This run uses the IHP SG13G2 PDK with a modified .lib file. The gates' delay, capacitance and power values were changed, so the results differ from those of the original IHP SG13G2. The other PDK files (.lef, .gds, wire RC) are unchanged.

[src/rtl/aes_mode_sequencer_if.sv]
// Request-side and AES-core-side signals of the mode sequencer, bundled for port connection.
// The slave modport is the sequencer's view; the master modport is the surrounding environment's view.
interface aes_mode_sequencer_if #(
    parameter int N_BLOCKS = 4
);
    logic                    start;
    logic                    cntrl;
    logic [127:0]            key;
    logic [127:0]            counter;
    logic [127:0]            iv;
    logic [N_BLOCKS*128-1:0] data;
    logic [N_BLOCKS*128-1:0] out;
    logic                    done;
    logic                    busy;
    logic                    core_start;
    logic [127:0]            core_key;
    logic [127:0]            core_in;
    logic [127:0]            core_out;
    logic                    core_done;

    modport slave (
        input  start, cntrl, key, counter, iv, data, core_out, core_done,
        output out, done, busy, core_start, core_key, core_in
    );

    modport master (
        output start, cntrl, key, counter, iv, data, core_out, core_done,
        input  out, done, busy, core_start, core_key, core_in
    );
endinterface

[src/rtl/aes_mode_sequencer.sv]
// Drives a single-block AES-128 encrypt core over N_BLOCKS blocks in CTR (cntrl=0) or CBC (cntrl=1) mode.
// All request inputs are latched on the accepted start; every output is a register.
module aes_mode_sequencer #(
    parameter int N_BLOCKS = 4
) (
    input  logic                 i_clk,
    input  logic                 i_rst,
    aes_mode_sequencer_if.slave  bus
);
    localparam int W     = N_BLOCKS * 128;
    localparam int BLK_W = (N_BLOCKS > 1) ? $clog2(N_BLOCKS) : 1;
    localparam logic [BLK_W-1:0] LAST_BLK = BLK_W'(N_BLOCKS - 1);

    typedef enum logic [1:0] {
        ST_IDLE  = 2'd0,
        ST_ISSUE = 2'd1,
        ST_WAIT  = 2'd2,
        ST_FIN   = 2'd3
    } state_t;

    state_t             r_state;
    state_t             w_next_state;
    logic               r_mode;
    logic [127:0]       r_key;
    logic [127:0]       r_ctr;
    logic [127:0]       r_chain;
    logic [W-1:0]       r_data;
    logic [BLK_W-1:0]   r_blk;
    logic [W-1:0]       r_out;
    logic               r_done;
    logic               r_busy;
    logic               r_core_start;
    logic [127:0]       r_core_in;
    logic [127:0]       w_core_in_next;
    logic [BLK_W-1:0]   w_next_blk;
    logic               w_last;

    assign w_next_blk = r_blk + BLK_W'(1);
    assign w_last     = (r_blk == LAST_BLK);

    // Next state, plus the core input for the block about to be issued (prepared on the edge into ISSUE).
    always_comb begin
        w_next_state   = r_state;
        w_core_in_next = r_core_in;
        case (r_state)
            ST_IDLE: begin
                if (bus.start) begin
                    w_next_state   = ST_ISSUE;
                    w_core_in_next = bus.cntrl ? (bus.data[127:0] ^ bus.iv) : bus.counter;
                end else begin
                    w_next_state   = ST_IDLE;
                end
            end
            ST_ISSUE: begin
                w_next_state = ST_WAIT;
            end
            ST_WAIT: begin
                if (bus.core_done) begin
                    if (w_last) begin
                        w_next_state = ST_FIN;
                    end else begin
                        w_next_state   = ST_ISSUE;
                        // The chain for CBC is this block's result, still only on core_out this cycle.
                        w_core_in_next = r_mode ? (r_data[{w_next_blk, 7'd0} +: 128] ^ bus.core_out)
                                                : (r_ctr + 128'd1);
                    end
                end else begin
                    w_next_state = ST_WAIT;
                end
            end
            ST_FIN: begin
                w_next_state = ST_IDLE;
            end
            default: begin
                w_next_state = ST_IDLE;
            end
        endcase
    end

    // State register, request latches, per-block result update and registered outputs.
    always_ff @(posedge i_clk) begin
        if (i_rst) begin
            r_state      <= ST_IDLE;
            r_mode       <= 1'b0;
            r_key        <= 128'd0;
            r_ctr        <= 128'd0;
            r_chain      <= 128'd0;
            r_data       <= '0;
            r_blk        <= '0;
            r_out        <= '0;
            r_done       <= 1'b0;
            r_busy       <= 1'b0;
            r_core_start <= 1'b0;
            r_core_in    <= 128'd0;
        end else begin
            r_state      <= w_next_state;
            r_busy       <= (w_next_state != ST_IDLE);
            r_done       <= (w_next_state == ST_FIN);
            r_core_start <= (w_next_state == ST_ISSUE);
            r_core_in    <= w_core_in_next;
            if ((r_state == ST_IDLE) && bus.start) begin
                r_mode  <= bus.cntrl;
                r_key   <= bus.key;
                r_ctr   <= bus.counter;
                r_chain <= bus.iv;
                r_data  <= bus.data;
                r_blk   <= '0;
                r_out   <= '0;
            end else if ((r_state == ST_WAIT) && bus.core_done) begin
                if (r_mode) begin
                    r_out[{r_blk, 7'd0} +: 128] <= bus.core_out;
                    r_chain                     <= bus.core_out;
                end else begin
                    r_out[{r_blk, 7'd0} +: 128] <= bus.core_out ^ r_data[{r_blk, 7'd0} +: 128];
                    r_ctr                       <= r_ctr + 128'd1;
                end
                if (!w_last) begin
                    r_blk <= w_next_blk;
                end
            end
        end
    end

    assign bus.out        = r_out;
    assign bus.done       = r_done;
    assign bus.busy       = r_busy;
    assign bus.core_start = r_core_start;
    assign bus.core_key   = r_key;
    assign bus.core_in    = r_core_in;
endmodule

[src/flat_wrapper.sv]
// flat-port wrapper written by rule: the top's interface ports become plain ports
module aes_mode_sequencer_flat 
#(
    parameter int N_BLOCKS = 4
)
  (i_clk, i_rst, bus_start, bus_cntrl, bus_key, bus_counter, bus_iv, bus_data, bus_core_out, bus_core_done, bus_out, bus_done, bus_busy, bus_core_start, bus_core_key, bus_core_in);
  aes_mode_sequencer_if #(.N_BLOCKS(N_BLOCKS)) bus_i ();
  input  logic i_clk;
  input  logic i_rst;
  input wire logic [$bits(bus_i.start)-1:0] bus_start;
  input wire logic [$bits(bus_i.cntrl)-1:0] bus_cntrl;
  input wire logic [$bits(bus_i.key)-1:0] bus_key;
  input wire logic [$bits(bus_i.counter)-1:0] bus_counter;
  input wire logic [$bits(bus_i.iv)-1:0] bus_iv;
  input wire logic [$bits(bus_i.data)-1:0] bus_data;
  input wire logic [$bits(bus_i.core_out)-1:0] bus_core_out;
  input wire logic [$bits(bus_i.core_done)-1:0] bus_core_done;
  output wire logic [$bits(bus_i.out)-1:0] bus_out;
  output wire logic [$bits(bus_i.done)-1:0] bus_done;
  output wire logic [$bits(bus_i.busy)-1:0] bus_busy;
  output wire logic [$bits(bus_i.core_start)-1:0] bus_core_start;
  output wire logic [$bits(bus_i.core_key)-1:0] bus_core_key;
  output wire logic [$bits(bus_i.core_in)-1:0] bus_core_in;
  assign bus_i.start = bus_start;
  assign bus_i.cntrl = bus_cntrl;
  assign bus_i.key = bus_key;
  assign bus_i.counter = bus_counter;
  assign bus_i.iv = bus_iv;
  assign bus_i.data = bus_data;
  assign bus_i.core_out = bus_core_out;
  assign bus_i.core_done = bus_core_done;
  assign bus_out = bus_i.out;
  assign bus_done = bus_i.done;
  assign bus_busy = bus_i.busy;
  assign bus_core_start = bus_i.core_start;
  assign bus_core_key = bus_i.core_key;
  assign bus_core_in = bus_i.core_in;
  aes_mode_sequencer #(.N_BLOCKS(N_BLOCKS)) u_core (.i_clk(i_clk), .i_rst(i_rst), .bus(bus_i));
endmodule
[config.mk]
export PLATFORM = ihp-sg13g2
export DESIGN_NAME = aes_mode_sequencer_flat
export DESIGN_NICKNAME = d
export VERILOG_FILES = /design/src/rtl/aes_mode_sequencer_if.sv /design/src/rtl/aes_mode_sequencer.sv /design/src/flat_wrapper.sv
export SDC_FILE = /design/constraint.sdc
export NUM_CORES = 2
export LEC_CHECK = 0
export CAP_MARGIN = 25
export CORE_AREA = 18 18 605 608
export DETAILED_ROUTE_END_ITERATION = 7
export DIE_AREA = 0 0 623 626
export DONT_BUFFER_PORTS = 1
export GPL_ROUTABILITY_DRIVEN = 0
export LIB_FILES = /design/modified/sg13g2_stdcell_typ_1p20V_25C.lib
export PLACE_DENSITY = 0.59
export SLEW_MARGIN = 20
export SYNTH_ARGS = -nofsm -noshare
export SYNTH_HDL_FRONTEND = slang
export SYNTH_SLANG_ARGS = --single-unit
[constraint.sdc]
create_clock -name i_clk -period 1.3 [get_ports i_clk]
set_input_delay 0.065 -clock i_clk [delete_from_list [all_inputs] [get_ports i_clk]]
set_output_delay 0.065 -clock i_clk [all_outputs]
set_load 0.01 [all_outputs]
[ihp-sg13g2_excerpts/config.mk]
# From ihp-sg13g2/config.mk (excerpt)
# The design's config.mk overrides what is set with ?=.
export DONT_USE_CELLS += \
sg13g2_lgcp_1 \
sg13g2_sighold \
sg13g2_slgcp_1 \
sg13g2_dfrbp_2
export IO_PLACER_V ?= Metal2
export IO_PLACER_H ?= Metal3
export CORE_MARGIN ?= 17.5
export PLACE_DENSITY ?= 0.65
export MIN_ROUTING_LAYER    ?= Metal2
export MAX_ROUTING_LAYER    ?= Metal5
[ihp-sg13g2_excerpts/tech.lef]
# From ihp-sg13g2/lef/sg13g2_tech.lef (excerpt)
LAYER Metal2
  TYPE ROUTING ;
  DIRECTION VERTICAL ;
  PITCH 0.48 ;
  WIDTH 0.20 ;
END Metal2
LAYER Metal3
  TYPE ROUTING ;
  DIRECTION HORIZONTAL ;
  PITCH 0.42 ;
  WIDTH 0.20 ;
END Metal3
LAYER Metal4
  TYPE ROUTING ;
  DIRECTION VERTICAL ;
  PITCH 0.48 ;
  WIDTH 0.20 ;
END Metal4
LAYER Metal5
  TYPE ROUTING ;
  DIRECTION HORIZONTAL ;
  PITCH 0.42 ;
  WIDTH 0.20 ;
END Metal5
# From ihp-sg13g2/lef/sg13g2_stdcell.lef (excerpt)
SITE CoreSite
  CLASS CORE ;
  SIZE 0.48 BY 3.78 ;
END CoreSite
[ihp-sg13g2_excerpts/setRC.tcl]
# From ihp-sg13g2/setRC.tcl (excerpt)
# Resistance in kohm and capacitance in pF, per um of wire. Final timing uses extracted values instead.
set_layer_rc -layer Metal2 -resistance 2.53519E-03 -capacitance 1.69121E-04
set_layer_rc -layer Metal3 -resistance 1.54329E-03 -capacitance 1.82832E-04
set_layer_rc -layer Metal4 -resistance 6.31424E-04 -capacitance 1.66454E-04
set_layer_rc -layer Metal5 -resistance 6.84051E-04 -capacitance 8.57431E-05
set_wire_rc -signal -resistance 2.07259E-03 -capacitance 1.73072E-04
set_wire_rc -clock -resistance 2.48603E-03 -capacitance 1.44812E-04
[ihp-sg13g2_excerpts/modified/cells.lib]
/* modified .lib: these are not the original PDK's values */
/* Excerpt of the modified library that the flow read. It holds, for a selection of cell families,
   the type with the most total area after synthesis. It also covers part of the worst setup path
   after synthesis. Some of that path's arcs have their delay table, with only the index points near
   the path's slews and loads. Of an arc's conditions, only those that set its delay on the path are
   kept. Further tables are examples, with their first few index points only. Other cells,
   attributes and tables are omitted. */
/* /design/modified/sg13g2_stdcell_typ_1p20V_25C.lib (modified) */
library (sg13g2_stdcell_typ_1p20V_25C) {
  delay_model : table_lookup;
  capacitive_load_unit (1,pf);
  leakage_power_unit : "1pW";
  time_unit : "1ns";
  voltage_unit : "1V";
  nom_voltage : 1.2;
  power_lut_template (POWER_7x7ds1) {
    variable_1 : input_transition_time;
    variable_2 : total_output_net_capacitance;
  }
  lu_table_template (TIMING_DELAY_7x7ds1) {
    variable_1 : input_net_transition;
    variable_2 : total_output_net_capacitance;
  }
  power_lut_template (passive_POWER_7x1ds1) {
    variable_1 : input_transition_time;
  }
  cell (sg13g2_a21oi_1) {
    area : 9.072;
    cell_leakage_power : 144.241;
    pin (Y) {
      direction : "output";
      function : "!((A1*A2)+B1)";
      internal_power () {
        related_pin : "B1";
        rise_power (POWER_7x7ds1) {
          index_1 ("0.0186, 0.0966, 0.174");
          index_2 ("0.001, 0.0234");
          values ( \
            "0.00343946, 0.0041257", \
            "0.00334829, 0.00374402", \
            "0.00358447, 0.00362661" \
          );
        }
      }
    }
    pin (A1) {
      direction : "input";
      capacitance : 0.00289336;
    }
    pin (A2) {
      direction : "input";
      capacitance : 0.00292751;
    }
    pin (B1) {
      direction : "input";
      capacitance : 0.00276316;
    }
  }
  cell (sg13g2_a221oi_1) {
    area : 14.5152;
    pin (Y) {
      direction : "output";
      function : "!((A1*A2)+(B1*B2)+C1)";
      timing () {
        related_pin : "B1";
        timing_sense : negative_unate;
        timing_type : combinational;
        when : "(A1 * !A2 * B2 * !C1)";
        cell_rise (TIMING_DELAY_7x7ds1) {
          index_1 ("0.0186, 0.0966, 0.174");
          index_2 ("0.001, 0.0234");
          values ( \
            "0.0496265, 0.154041", \
            "0.0634946, 0.169494", \
            "0.0736247, 0.182997" \
          );
        }
      }
    }
    pin (A1) {
      direction : "input";
      capacitance : 0.00284789;
    }
    pin (A2) {
      direction : "input";
      capacitance : 0.00288237;
    }
    pin (B1) {
      direction : "input";
      capacitance : 0.00280755;
    }
    pin (B2) {
      direction : "input";
      capacitance : 0.00289977;
    }
    pin (C1) {
      direction : "input";
      capacitance : 0.00274166;
    }
  }
  cell (sg13g2_and2_1) {
    area : 9.072;
    cell_leakage_power : 272.468;
    pin (X) {
      direction : "output";
      function : "(A*B)";
    }
    pin (A) {
      direction : "input";
      capacitance : 0.00195777;
    }
    pin (B) {
      direction : "input";
      capacitance : 0.00195281;
    }
  }
  cell (sg13g2_and4_1) {
    area : 14.5152;
    pin (X) {
      direction : "output";
      function : "(A*B*C*D)";
      timing () {
        related_pin : "A";
        timing_sense : positive_unate;
        timing_type : combinational;
        cell_rise (TIMING_DELAY_7x7ds1) {
          index_1 ("0.0186, 0.0966");
          index_2 ("0.001, 0.0234, 0.039");
          values ( \
            "0.0933021, 0.161253, 0.198619", \
            "0.117965, 0.186479, 0.223778" \
          );
        }
      }
    }
    pin (A) {
      direction : "input";
      capacitance : 0.00182472;
    }
    pin (B) {
      direction : "input";
      capacitance : 0.00192176;
    }
    pin (C) {
      direction : "input";
      capacitance : 0.00191822;
    }
    pin (D) {
      direction : "input";
      capacitance : 0.00192435;
    }
  }
  cell (sg13g2_buf_1) {
    area : 7.2576;
    cell_leakage_power : 212.912;
    pin (X) {
      direction : "output";
      function : "A";
    }
    pin (A) {
      direction : "input";
      capacitance : 0.00169754;
    }
  }
  cell (sg13g2_buf_4) {
    area : 14.5152;
    pin (X) {
      direction : "output";
      function : "A";
      timing () {
        related_pin : "A";
        timing_sense : positive_unate;
        timing_type : combinational;
        cell_fall (TIMING_DELAY_7x7ds1) {
          index_1 ("0.0186, 0.0966");
          index_2 ("0.001, 0.0936, 0.156");
          values ( \
            "0.0343445, 0.0696553, 0.0891325", \
            "0.0549148, 0.0907803, 0.110344" \
          );
        }
      }
    }
    pin (A) {
      direction : "input";
      capacitance : 0.00277661;
    }
  }
  cell (sg13g2_dfrbpq_1) {
    area : 48.9888;
    cell_leakage_power : 653.46;
    pin (Q) {
      direction : "output";
      function : "IQ";
      timing () {
        related_pin : "CLK";
        timing_sense : non_unate;
        timing_type : rising_edge;
        cell_rise (TIMING_DELAY_7x7ds1) {
          index_1 ("0.0186, 0.0966, 0.174");
          index_2 ("0.001, 0.0234, 0.039");
          values ( \
            "0.15006, 0.212694, 0.254277", \
            "0.186128, 0.249314, 0.291009", \
            "0.21077, 0.27384, 0.315524" \
          );
        }
      }
    }
    pin (CLK) {
      direction : "input";
      capacitance : 0.00216035;
      internal_power () {
        rise_power (passive_POWER_7x1ds1) {
          index_1 ("0.0186, 0.0966, 0.174");
          values ( \
            "0.00961072, 0.00927463, 0.0092976" \
          );
        }
      }
    }
    pin (D) {
      direction : "input";
      capacitance : 0.0011073;
    }
    pin (RESET_B) {
      direction : "input";
      capacitance : 0.00396759;
    }
    ff (IQ,IQN) {
      clear : "RESET_B'";
      clocked_on : "CLK";
      next_state : "D";
    }
  }
  cell (sg13g2_inv_1) {
    area : 5.4432;
    cell_leakage_power : 160.028;
    pin (Y) {
      direction : "output";
      function : "!(A)";
      timing () {
        related_pin : "A";
        timing_sense : negative_unate;
        timing_type : combinational;
        cell_rise (TIMING_DELAY_7x7ds1) {
          index_1 ("0.0186, 0.0966");
          index_2 ("0.001, 0.0234");
          values ( \
            "0.0117219, 0.0483912", \
            "0.022705, 0.072606" \
          );
        }
      }
    }
    pin (A) {
      direction : "input";
      capacitance : 0.00215059;
    }
  }
  cell (sg13g2_mux4_1) {
    area : 38.1024;
    cell_leakage_power : 864.854;
    pin (X) {
      direction : "output";
      function : "(A0*(!S0*!S1))+(A1*(S0*!S1))+(A2*(!S0*S1))+(A3*(S0*S1))";
      timing () {
        related_pin : "A0";
        timing_sense : positive_unate;
        timing_type : combinational;
        cell_rise (TIMING_DELAY_7x7ds1) {
          index_1 ("0.0186, 0.0966");
          index_2 ("0.001, 0.0234");
          values ( \
            "0.0714964, 0.112931", \
            "0.0886319, 0.130137" \
          );
        }
      }
    }
    pin (A0) {
      direction : "input";
      capacitance : 0.00244851;
    }
    pin (A1) {
      direction : "input";
      capacitance : 0.00242857;
    }
    pin (A2) {
      direction : "input";
      capacitance : 0.00244732;
    }
    pin (A3) {
      direction : "input";
      capacitance : 0.00250167;
    }
    pin (S0) {
      direction : "input";
      capacitance : 0.00725893;
    }
    pin (S1) {
      direction : "input";
      capacitance : 0.00441588;
    }
  }
  cell (sg13g2_nand2_1) {
    area : 7.2576;
    cell_leakage_power : 116.994;
    pin (Y) {
      direction : "output";
      function : "!(A*B)";
      internal_power () {
        related_pin : "B";
        rise_power (POWER_7x7ds1) {
          index_1 ("0.0186, 0.0966");
          index_2 ("0.001, 0.0234");
          values ( \
            "0.00186061, 0.00200133", \
            "0.0017151, 0.00187149" \
          );
        }
      }
    }
    pin (A) {
      direction : "input";
      capacitance : 0.00236646;
    }
    pin (B) {
      direction : "input";
      capacitance : 0.00244206;
    }
  }
  cell (sg13g2_nand4_1) {
    area : 10.8864;
    pin (Y) {
      direction : "output";
      function : "!(A*B*C*D)";
      timing () {
        related_pin : "C";
        timing_sense : negative_unate;
        timing_type : combinational;
        cell_fall (TIMING_DELAY_7x7ds1) {
          index_1 ("0.0186, 0.0966, 0.174");
          index_2 ("0.001, 0.0234");
          values ( \
            "0.0665193, 0.215976", \
            "0.0880656, 0.241166", \
            "0.103121, 0.263063" \
          );
        }
      }
    }
    pin (A) {
      direction : "input";
      capacitance : 0.00235424;
    }
    pin (B) {
      direction : "input";
      capacitance : 0.00246848;
    }
    pin (C) {
      direction : "input";
      capacitance : 0.00248384;
    }
    pin (D) {
      direction : "input";
      capacitance : 0.00245946;
    }
  }
  cell (sg13g2_nor2_1) {
    area : 7.2576;
    cell_leakage_power : 116.093;
    pin (Y) {
      direction : "output";
      function : "!(A+B)";
    }
    pin (A) {
      direction : "input";
      capacitance : 0.00209807;
    }
    pin (B) {
      direction : "input";
      capacitance : 0.00201415;
    }
  }
  cell (sg13g2_nor4_2) {
    area : 21.7728;
    pin (Y) {
      direction : "output";
      function : "!(A+B+C+D)";
      timing () {
        related_pin : "B";
        timing_sense : negative_unate;
        timing_type : combinational;
        cell_rise (TIMING_DELAY_7x7ds1) {
          index_1 ("0.0186, 0.0966");
          index_2 ("0.001, 0.0468");
          values ( \
            "0.0574571, 0.205853", \
            "0.0711569, 0.22027" \
          );
        }
      }
    }
    pin (A) {
      direction : "input";
      capacitance : 0.00397363;
    }
    pin (B) {
      direction : "input";
      capacitance : 0.00394484;
    }
    pin (C) {
      direction : "input";
      capacitance : 0.00391372;
    }
    pin (D) {
      direction : "input";
      capacitance : 0.00381844;
    }
  }
  cell (sg13g2_o21ai_1) {
    area : 9.072;
    cell_leakage_power : 187.427;
    pin (Y) {
      direction : "output";
      function : "!((A1+A2)*B1)";
      timing () {
        related_pin : "A1";
        timing_sense : negative_unate;
        timing_type : combinational;
        cell_rise (TIMING_DELAY_7x7ds1) {
          index_1 ("0.0186, 0.0966, 0.174");
          index_2 ("0.001, 0.0234");
          values ( \
            "0.0507995, 0.169957", \
            "0.0724647, 0.194584", \
            "0.0865518, 0.215661" \
          );
        }
      }
    }
    pin (A1) {
      direction : "input";
      capacitance : 0.00323669;
    }
    pin (A2) {
      direction : "input";
      capacitance : 0.00320698;
    }
    pin (B1) {
      direction : "input";
      capacitance : 0.00308124;
    }
  }
  cell (sg13g2_or2_1) {
    area : 9.072;
    cell_leakage_power : 286.089;
    pin (X) {
      direction : "output";
      function : "(A+B)";
      timing () {
        related_pin : "A";
        timing_sense : positive_unate;
        timing_type : combinational;
        cell_rise (TIMING_DELAY_7x7ds1) {
          index_1 ("0.0186, 0.0966");
          index_2 ("0.001, 0.0234");
          values ( \
            "0.0315654, 0.068511", \
            "0.052377, 0.0896157" \
          );
        }
      }
    }
    pin (A) {
      direction : "input";
      capacitance : 0.00199969;
    }
    pin (B) {
      direction : "input";
      capacitance : 0.00186067;
    }
  }
  cell (sg13g2_tiehi) {
    area : 7.2576;
    cell_leakage_power : 81.2925;
    pin (L_HI) {
      direction : "output";
      function : "1";
    }
  }
  cell (sg13g2_xnor2_1) {
    area : 14.5152;
    cell_leakage_power : 327.209;
    pin (Y) {
      direction : "output";
      function : "!(A^B)";
    }
    pin (A) {
      direction : "input";
      capacitance : 0.00404769;
    }
    pin (B) {
      direction : "input";
      capacitance : 0.00366358;
    }
  }
  cell (sg13g2_xor2_1) {
    area : 14.5152;
    pin (X) {
      direction : "output";
      function : "(A^B)";
      timing () {
        related_pin : "B";
        timing_sense : positive_unate;
        timing_type : combinational;
        when : "!A";
        cell_fall (TIMING_DELAY_7x7ds1) {
          index_1 ("0.0186, 0.0966");
          index_2 ("0.001, 0.0234, 0.039");
          values ( \
            "0.0777259, 0.136201, 0.169984", \
            "0.107691, 0.167553, 0.201625" \
          );
        }
      }
    }
    pin (A) {
      direction : "input";
      capacitance : 0.00413659;
    }
    pin (B) {
      direction : "input";
      capacitance : 0.00369764;
    }
  }
}
The following results are with the modified .lib, not the original.
# ---- Yosys cells after proc, flatten, opt, wreduce, memory -nomap -nowiden
# Cells that the tools add are included.
dict set report word_totals {
  ff_bits 1416
  inputBits 1029
  out_inout_bits 771
  word_cells 59
}
dict set report op_classes {
  n_addsub 3
  n_eq_ne 10
  shifts 5
  mux 16
  n_bitwise 4
  n_reduce_logical 10
}
# cell count
set ops {}
lappend ops {{$bwmux W512} 2}
lappend ops {{$mux W128} 8}
lappend ops {{$shiftx A128 B11 Y512} 2}
lappend ops {{$shiftx A512 B10 Y128} 2}
lappend ops {{$mux W512} 1}
lappend ops {{$shift A128 B11 Y512 const A} 1}
lappend ops {{$xor A128 B128 Y128} 3}
lappend ops {{$pmux W128 S2} 1}
lappend ops {{$add A128 B1 Y128 const B} 1}
lappend ops {{$neg A9 Y11} 1}
lappend ops {{$eq A2 B2 Y1 const B} 4}
lappend ops {{$ne A2 B2 Y1 const B} 4}
lappend ops {{$pmux W2 S4} 1}
lappend ops {{$reduce_bool A2 Y1} 3}
lappend ops {{$eq A2 B1 Y1 const B} 2}
lappend ops {{$mux W2} 2}
lappend ops {{$reduce_and A2 Y1} 2}
lappend ops {{$reduce_and A4 Y1} 1}
lappend ops {{$add A2 B1 Y2 const B} 1}
lappend ops {{$logic_and A1 B1 Y1} 2}
lappend ops {{$logic_not A2 Y1} 1}
lappend ops {{$reduce_or A2 Y1} 1}
lappend ops {{$mux W1} 1}
lappend ops {{$not A1 Y1} 1}

# ---- Logic depth before layout (Yosys ltp)
dict set report logic_depth {
  depth_word 7
  depth_mapped 13
  depth_no_buf 7
}

# ---- Worst setup path before layout
# OpenSTA, ideal clock, no wires.
dict set report synth_timing {
  path_kind {flip-flop to flip-flop}
  start {register u_core.r_ctr[3]}
  end {register u_core.r_core_in[123] (netlist: u_core.bus.core_in[123])}
  setup_time_ns 0.118
  arrival_ns 0.997
  required_ns 1.182
  setup_slack_ns 0.184
  stages_incl_launch_ff 13
  path_buffers 5
  synth_period_minus_slack_ns 1.116
  cell_sequence {dfrbpq_1 > buf_8 > and4_1 > buf_8 > and4_1 > buf_8 > nand4_1 > buf_4 > nor4_2 > buf_8 > nand4_1 > xor2_1 > a221oi_1}
}
dict set report synth_between {
  elab_chain_len 5
}
# element line
set synth_rtl {}
lappend synth_rtl {{start: declaration} aes_mode_sequencer.sv:25} ;# logic [127:0] r_ctr;
lappend synth_rtl {{start signal: assignment} aes_mode_sequencer.sv:104} ;# r_ctr <= bus.counter;
lappend synth_rtl {{start signal: assignment} aes_mode_sequencer.sv:115} ;# r_ctr <= r_ctr + 128'd1;
lappend synth_rtl {{$add A128 B1 Y128} aes_mode_sequencer.sv:65} ;# : (r_ctr + 128'd1);
lappend synth_rtl {{$mux W128} aes_mode_sequencer.sv:64} ;# w_core_in_next = r_mode ? (r_data[{w_next_blk, 7'd0} +: 128] ^ bus.core_out)
lappend synth_rtl {{$mux W128} aes_mode_sequencer.sv:59} ;# if (w_last) begin
lappend synth_rtl {{$mux W128} aes_mode_sequencer.sv:58} ;# if (bus.core_done) begin
lappend synth_rtl {{$pmux W128 S2} aes_mode_sequencer.sv:45} ;# case (r_state)
lappend synth_rtl {{end signal: assignment} aes_mode_sequencer.sv:100} ;# r_core_in <= w_core_in_next;
lappend synth_rtl {{end: declaration} aes_mode_sequencer.sv:33} ;# logic [127:0] r_core_in;
# No other way between the ends. The select of a mux whose other input is x is not followed.
# A chain may end at the register's enable or synchronous reset.

# ---- Worst setup path in the final report
dict set report layout_timing {
  start {register u_core.r_ctr[1]}
  end {register u_core.r_core_in[12] (netlist: u_core.bus.core_in[12])}
}
# The elaborated chain is that of the path after synthesis.

# ---- Cells and area after synthesis, for the excerpt's cell types
# lib_cell count area_um2
set synth_cell_usage {}
lappend synth_cell_usage {dfrbpq_1 1416 69368.1}
lappend synth_cell_usage {nand2_1 1889 13709.6}
lappend synth_cell_usage {a21oi_1 1101 9988.3}
lappend synth_cell_usage {mux4_1 256 9754.2}
lappend synth_cell_usage {buf_1 1161 8426.1}
lappend synth_cell_usage {nor2_1 962 6981.8}
lappend synth_cell_usage {o21ai_1 678 6150.8}
lappend synth_cell_usage {xnor2_1 408 5922.2}
lappend synth_cell_usage {xor2_1 195 2830.5}
lappend synth_cell_usage {and2_1 156 1415.2}
lappend synth_cell_usage {nand4_1 87 947.1}
lappend synth_cell_usage {a221oi_1 64 929.0}
lappend synth_cell_usage {buf_4 57 827.4}
lappend synth_cell_usage {nor4_2 19 413.7}
lappend synth_cell_usage {and4_1 25 362.9}
lappend synth_cell_usage {or2_1 22 199.6}
lappend synth_cell_usage {inv_1 34 185.1}
lappend synth_cell_usage {tiehi 1 7.3}
lappend synth_cell_usage {{other types (19)} 675 6869.1}
lappend synth_cell_usage {{all cells} 9206 145287.9}

# ---- Slew, load and delay along the worst setup path after synthesis
# OpenSTA, ideal clock, no wires.
dict set report synth_path_start {
  path_kind {flip-flop to flip-flop}
  launch_clock_arrival_ns 0.0000
}
# lib_cell pins edge_in_out in_slew_ns fanout load_cap_pF cell_delay_ns out_arrival_ns
set synth_path_arcs {}
lappend synth_path_arcs {dfrbpq_1 CLK->Q rise->rise 0.0000 1 0.0065 0.1569 0.1569}
lappend synth_path_arcs {buf_8 A->X rise->rise 0.0368 4 0.0128 0.0381 0.1950}
lappend synth_path_arcs {and4_1 D->X rise->rise 0.0115 1 0.0065 0.1292 0.3242}
lappend synth_path_arcs {buf_8 A->X rise->rise 0.0428 8 0.0180 0.0409 0.3651}
lappend synth_path_arcs {and4_1 A->X rise->rise 0.0130 1 0.0065 0.1083 0.4734}
lappend synth_path_arcs {buf_8 A->X rise->rise 0.0428 7 0.0179 0.0408 0.5142}
lappend synth_path_arcs {nand4_1 B->Y rise->fall 0.0130 1 0.0027 0.0693 0.5835}
lappend synth_path_arcs {buf_4 A->X fall->fall 0.0574 7 0.0200 0.0519 0.6354}
lappend synth_path_arcs {nor4_2 B->Y fall->rise 0.0173 1 0.0065 0.0752 0.7106}
lappend synth_path_arcs {buf_8 A->X rise->rise 0.0653 5 0.0233 0.0480 0.7586}
lappend synth_path_arcs {nand4_1 C->Y rise->fall 0.0150 1 0.0036 0.0831 0.8417}
lappend synth_path_arcs {xor2_1 B->X fall->fall 0.0668 1 0.0028 0.1010 0.9427}
lappend synth_path_arcs {a221oi_1 B1->Y fall->rise 0.0445 1 0.0011 0.0547 0.9974}
dict set report synth_capture {
  arrival_ns 0.9974
  required_ns 1.1816
  setup_slack_ns 0.1841
}

The following results are with the modified .lib, not the original.
==> out/metrics.yaml <==
start_util_pct: 42.3
cp.arrival_ns: 1.38
avgRoutedWirePerCell_um: 46.4
synth_area_um2: 145000
run_status: "finished, violations left"
holdPathStages: 3
max_freq_ghz: 0.775
cts_sinks: 1416
power.density_nw_per_um2: 579
min_path_type: "input port to flop"
grt_pass1_wl_mm: 723
cts_tree: "built"
placement.cell_area_um2: 155000
synth_seq_cells: 1416
violations: "max-fanout violations"
min_period_over_period_pct: 99.3
cpLargestDelayFamily: "simple AND/OR/NAND/NOR gates"
numCtsBuffers: 218
wirelength_metal2_mm: 259
nets: 12800
fillers: 18900
crit_start: "u_core.r_ctr[1]"
area_growth_pct: 24.6
final-hold-violation-count: 0
core-area_um2: 344000
via_per_inst: 6.58
antenna_found_initial: 54
critPathMaxFanout: 4
drive_gt1_share_pct: 4.71
r2r-end: "u_core.bus.core_in[12]"
finalCriticalPeriod_ns: 1.29
start_kind: "flop"
grt_pass1_vias: 72500
io_buffers: 0
hold_start: "bus_cntrl"
track_usage_pct: 17.3
cts_root_buf: "buf_16"
cts_max_path_buffers: 4
die_y_um: 626
wl_metal3_mm: 236
synth_seq_area_share_pct: 47.7
worst_pin_slew_ns: 0.483
multiInputGateArea_um2: 64100
maxCapViolations: 0
synthFlopType: "dfrbpq_1"
drv_fanout: 1
slew_violations: 0
final_area_um2: 181000
vdd_drop_max_uv: 26100
setup_violations: 0
cp_slowest_cell: "xnor2_1"
synth.distinct_cells: 37
yosysWarnings: 1
slew_headroom_pct: 80.7
reg2reg_slack_ns: 0.009
wl_metal4_mm: 48.7
worst_ep_required_time_ns: 1.39
die_x_um: 623
num_vias: 78100
num_rows: 155
grt_max_degree: 258
firstDrtPassIters: 6
drt_wl_total_mm: 550
worst-path-buf-inv: 3
hpwl_mm: 454
die-area_um2: 390000
antenna_left: 0
worstSkewPairLatency_ns: 0.20
crit_chain: "and4_1 -> buf_2 -> and4_1 -> buf_8 -> buf_8 -> xnor2_1 -> o21ai_1 -> o21ai_1 -> nor2_2 -> nor3_2"
path_clk_slew_ns: 0.01
io_pins: 1800
skew_ns: 0.00866
htreeDepth: 5
drt_iter0_drc: 7802
nWellTaps: 0
whs_endpoint: "u_core.bus.core_in[78]"
worst_setup_path_end_kind: "flop"
seq_area_um2: 69400
rr_startpoint: "u_core.r_ctr[1]"
worst_path_largest_cell_delay_ns: 0.31
finalPower_mw: 105
route.detailed.drc: 0
gr-total-overflow: 0
power_leakage_nw: 16200
reg2reg_depth: 10
syn_avg_cell_area_um2: 15.8
crit_type: "flop to flop"
rsz0062_at_grt: "yes"
synthCells: 9206
## cells by family (layout without fill, tap and decap cells)
family / count (synthesis) / count (layout) / share of synthesized area (%)
AND/OR/NAND/NOR: 3550 / 3550 / 19.2
AO/OA/AOI/OAI: 1860 / 1860 / 11.9
buffers and inverters: 1511 / 2707 / 8.31
flip-flops: 1416 / 1416 / 47.7
XOR/XNOR: 603 / 603 / 6.02
multiplexers: 265 / 265 / 6.83
other: 1 / 1459 / 0.00500
## per-layer routing
metal	vias up	GRT usage, %	part of all wire [%]
Metal1	35400	-	-
Metal2	37700	41.2	47
Metal3	4614	26.8	43
Metal4	306	2.22	8.9
Metal5	-	0.456	1.0
## synthesized netlist by cell type (all sizes together), types with 10 or more instances
cell,number,area share [%]
a221oi,64,0.64
nand2b,20,0.12
nor2b,10,0.062
and4,25,0.25
nand4,87,0.65
nand2,1891,9.5
xnor2,408,4.1
xor2,195,1.9
dfrbpq,1416,48
nor4,71,0.67
or2,22,0.14
a21o,11,0.096
nand3,114,0.71
nor2,963,4.8
o21ai,678,4.2
mux4,256,6.7
inv,34,0.13
and2,156,0.97
buf,1477,8.2
a21oi,1101,6.9
nor3,153,1.0
and3,21,0.18
## power by group
part	total, mW	internal [mW]	switching (mW)
clock network	37.6	25.1	12.4
registers	55.5	53.9	1.56
logic	11.8	4.92	6.88
total	105	83.9	20.9
## flip-flops by register name (all words and copies together), names as in the netlist
register and flops:
u_core.r_data 512, u_core.r_state 2, u_core.r_blk 2, u_core.bus.out 512, u_core.bus.core_in 128, u_core.bus.busy 1
u_core.r_mode 1, u_core.bus.done 1, u_core.bus.core_start 1, u_core.r_ctr 128, u_core.bus.core_key 128
## worst min-delay path, cell delays in order
cell	delay, ns
a21oi_1	0.04
a221oi_1	0.04
nor3_1	0.02
## final cells by class
type	instances	share of cell area (%)
clock buffer	233	5.84
tie	1416	5.68
antenna	43	0.129
timing repair buffer	2440	14.5
sequential	1416	38.3
multi-input combinational	6278	35.4
inverter	34	0.102
## placed cells by master, fill, tap and decap left out, types with 7 or more instances in the layout
master,instances
a21o_1,11
a21oi_1,1100
a221oi_1,64
and2_1,156
and3_1,18
and4_1,24
antennanp,43
buf_1,1335
buf_16,233
buf_2,214
buf_4,10
buf_8,15
dfrbpq_1,1404
dfrbpq_2,12
dlygate4sd3_1,866
inv_1,34
mux2_1,9
mux4_1,256
nand2_1,1882
nand2_2,9
nand2b_1,19
nand3_1,114
nand4_1,87
nor2_1,959
nor2b_1,10
nor3_1,132
nor3_2,21
nor4_1,39
nor4_2,32
o21ai_1,678
or2_1,21
or4_1,7
tiehi,1416
xnor2_1,408
xor2_1,195
## timing repair
action / in CTS / in global routing
setup endpoints to repair: 9 / 230
hold endpoints to repair: 958 / 4
hold buffers: 864 / 2
resized for setup: 14 / 93
setup buffers: 8 / 65
pin swaps: 12 / 69
## how the worst max path moves through the flow
stage | cells after the start | to
after CTS | 11 | u_core.bus.core_in[106]
after floorplan | 12 | u_core.bus.core_in[123]
after global placement | 10 | u_core.bus.core_in[106]
final | 10 | u_core.bus.core_in[12]
after detailed placement | 10 | u_core.bus.core_in[106]
after global routing | 12 | u_core.bus.core_in[106]
## metrics by stage
step / TNS (ns) / utilization [%] / cells / setup slack (ns) / hold slack (ns)
after CTS: 0 / 52.3 / 11700 / 0.000904 / 0.000827
after detailed placement: -0.284 / 45.1 / 10600 / -0.101 / 0.123
after global routing: -0.806 / 52.7 / 11800 / -0.0647 / 0.00783
after floorplan: 0 / - / 10600 / 0.184 / 0.133
after global placement: -0.180 / 45.1 / 10600 / -0.0919 / 0.127
final: 0 / 52.7 / 11900 / 0.00899 / 0.0205
Power figures use the tool's default switching activity.
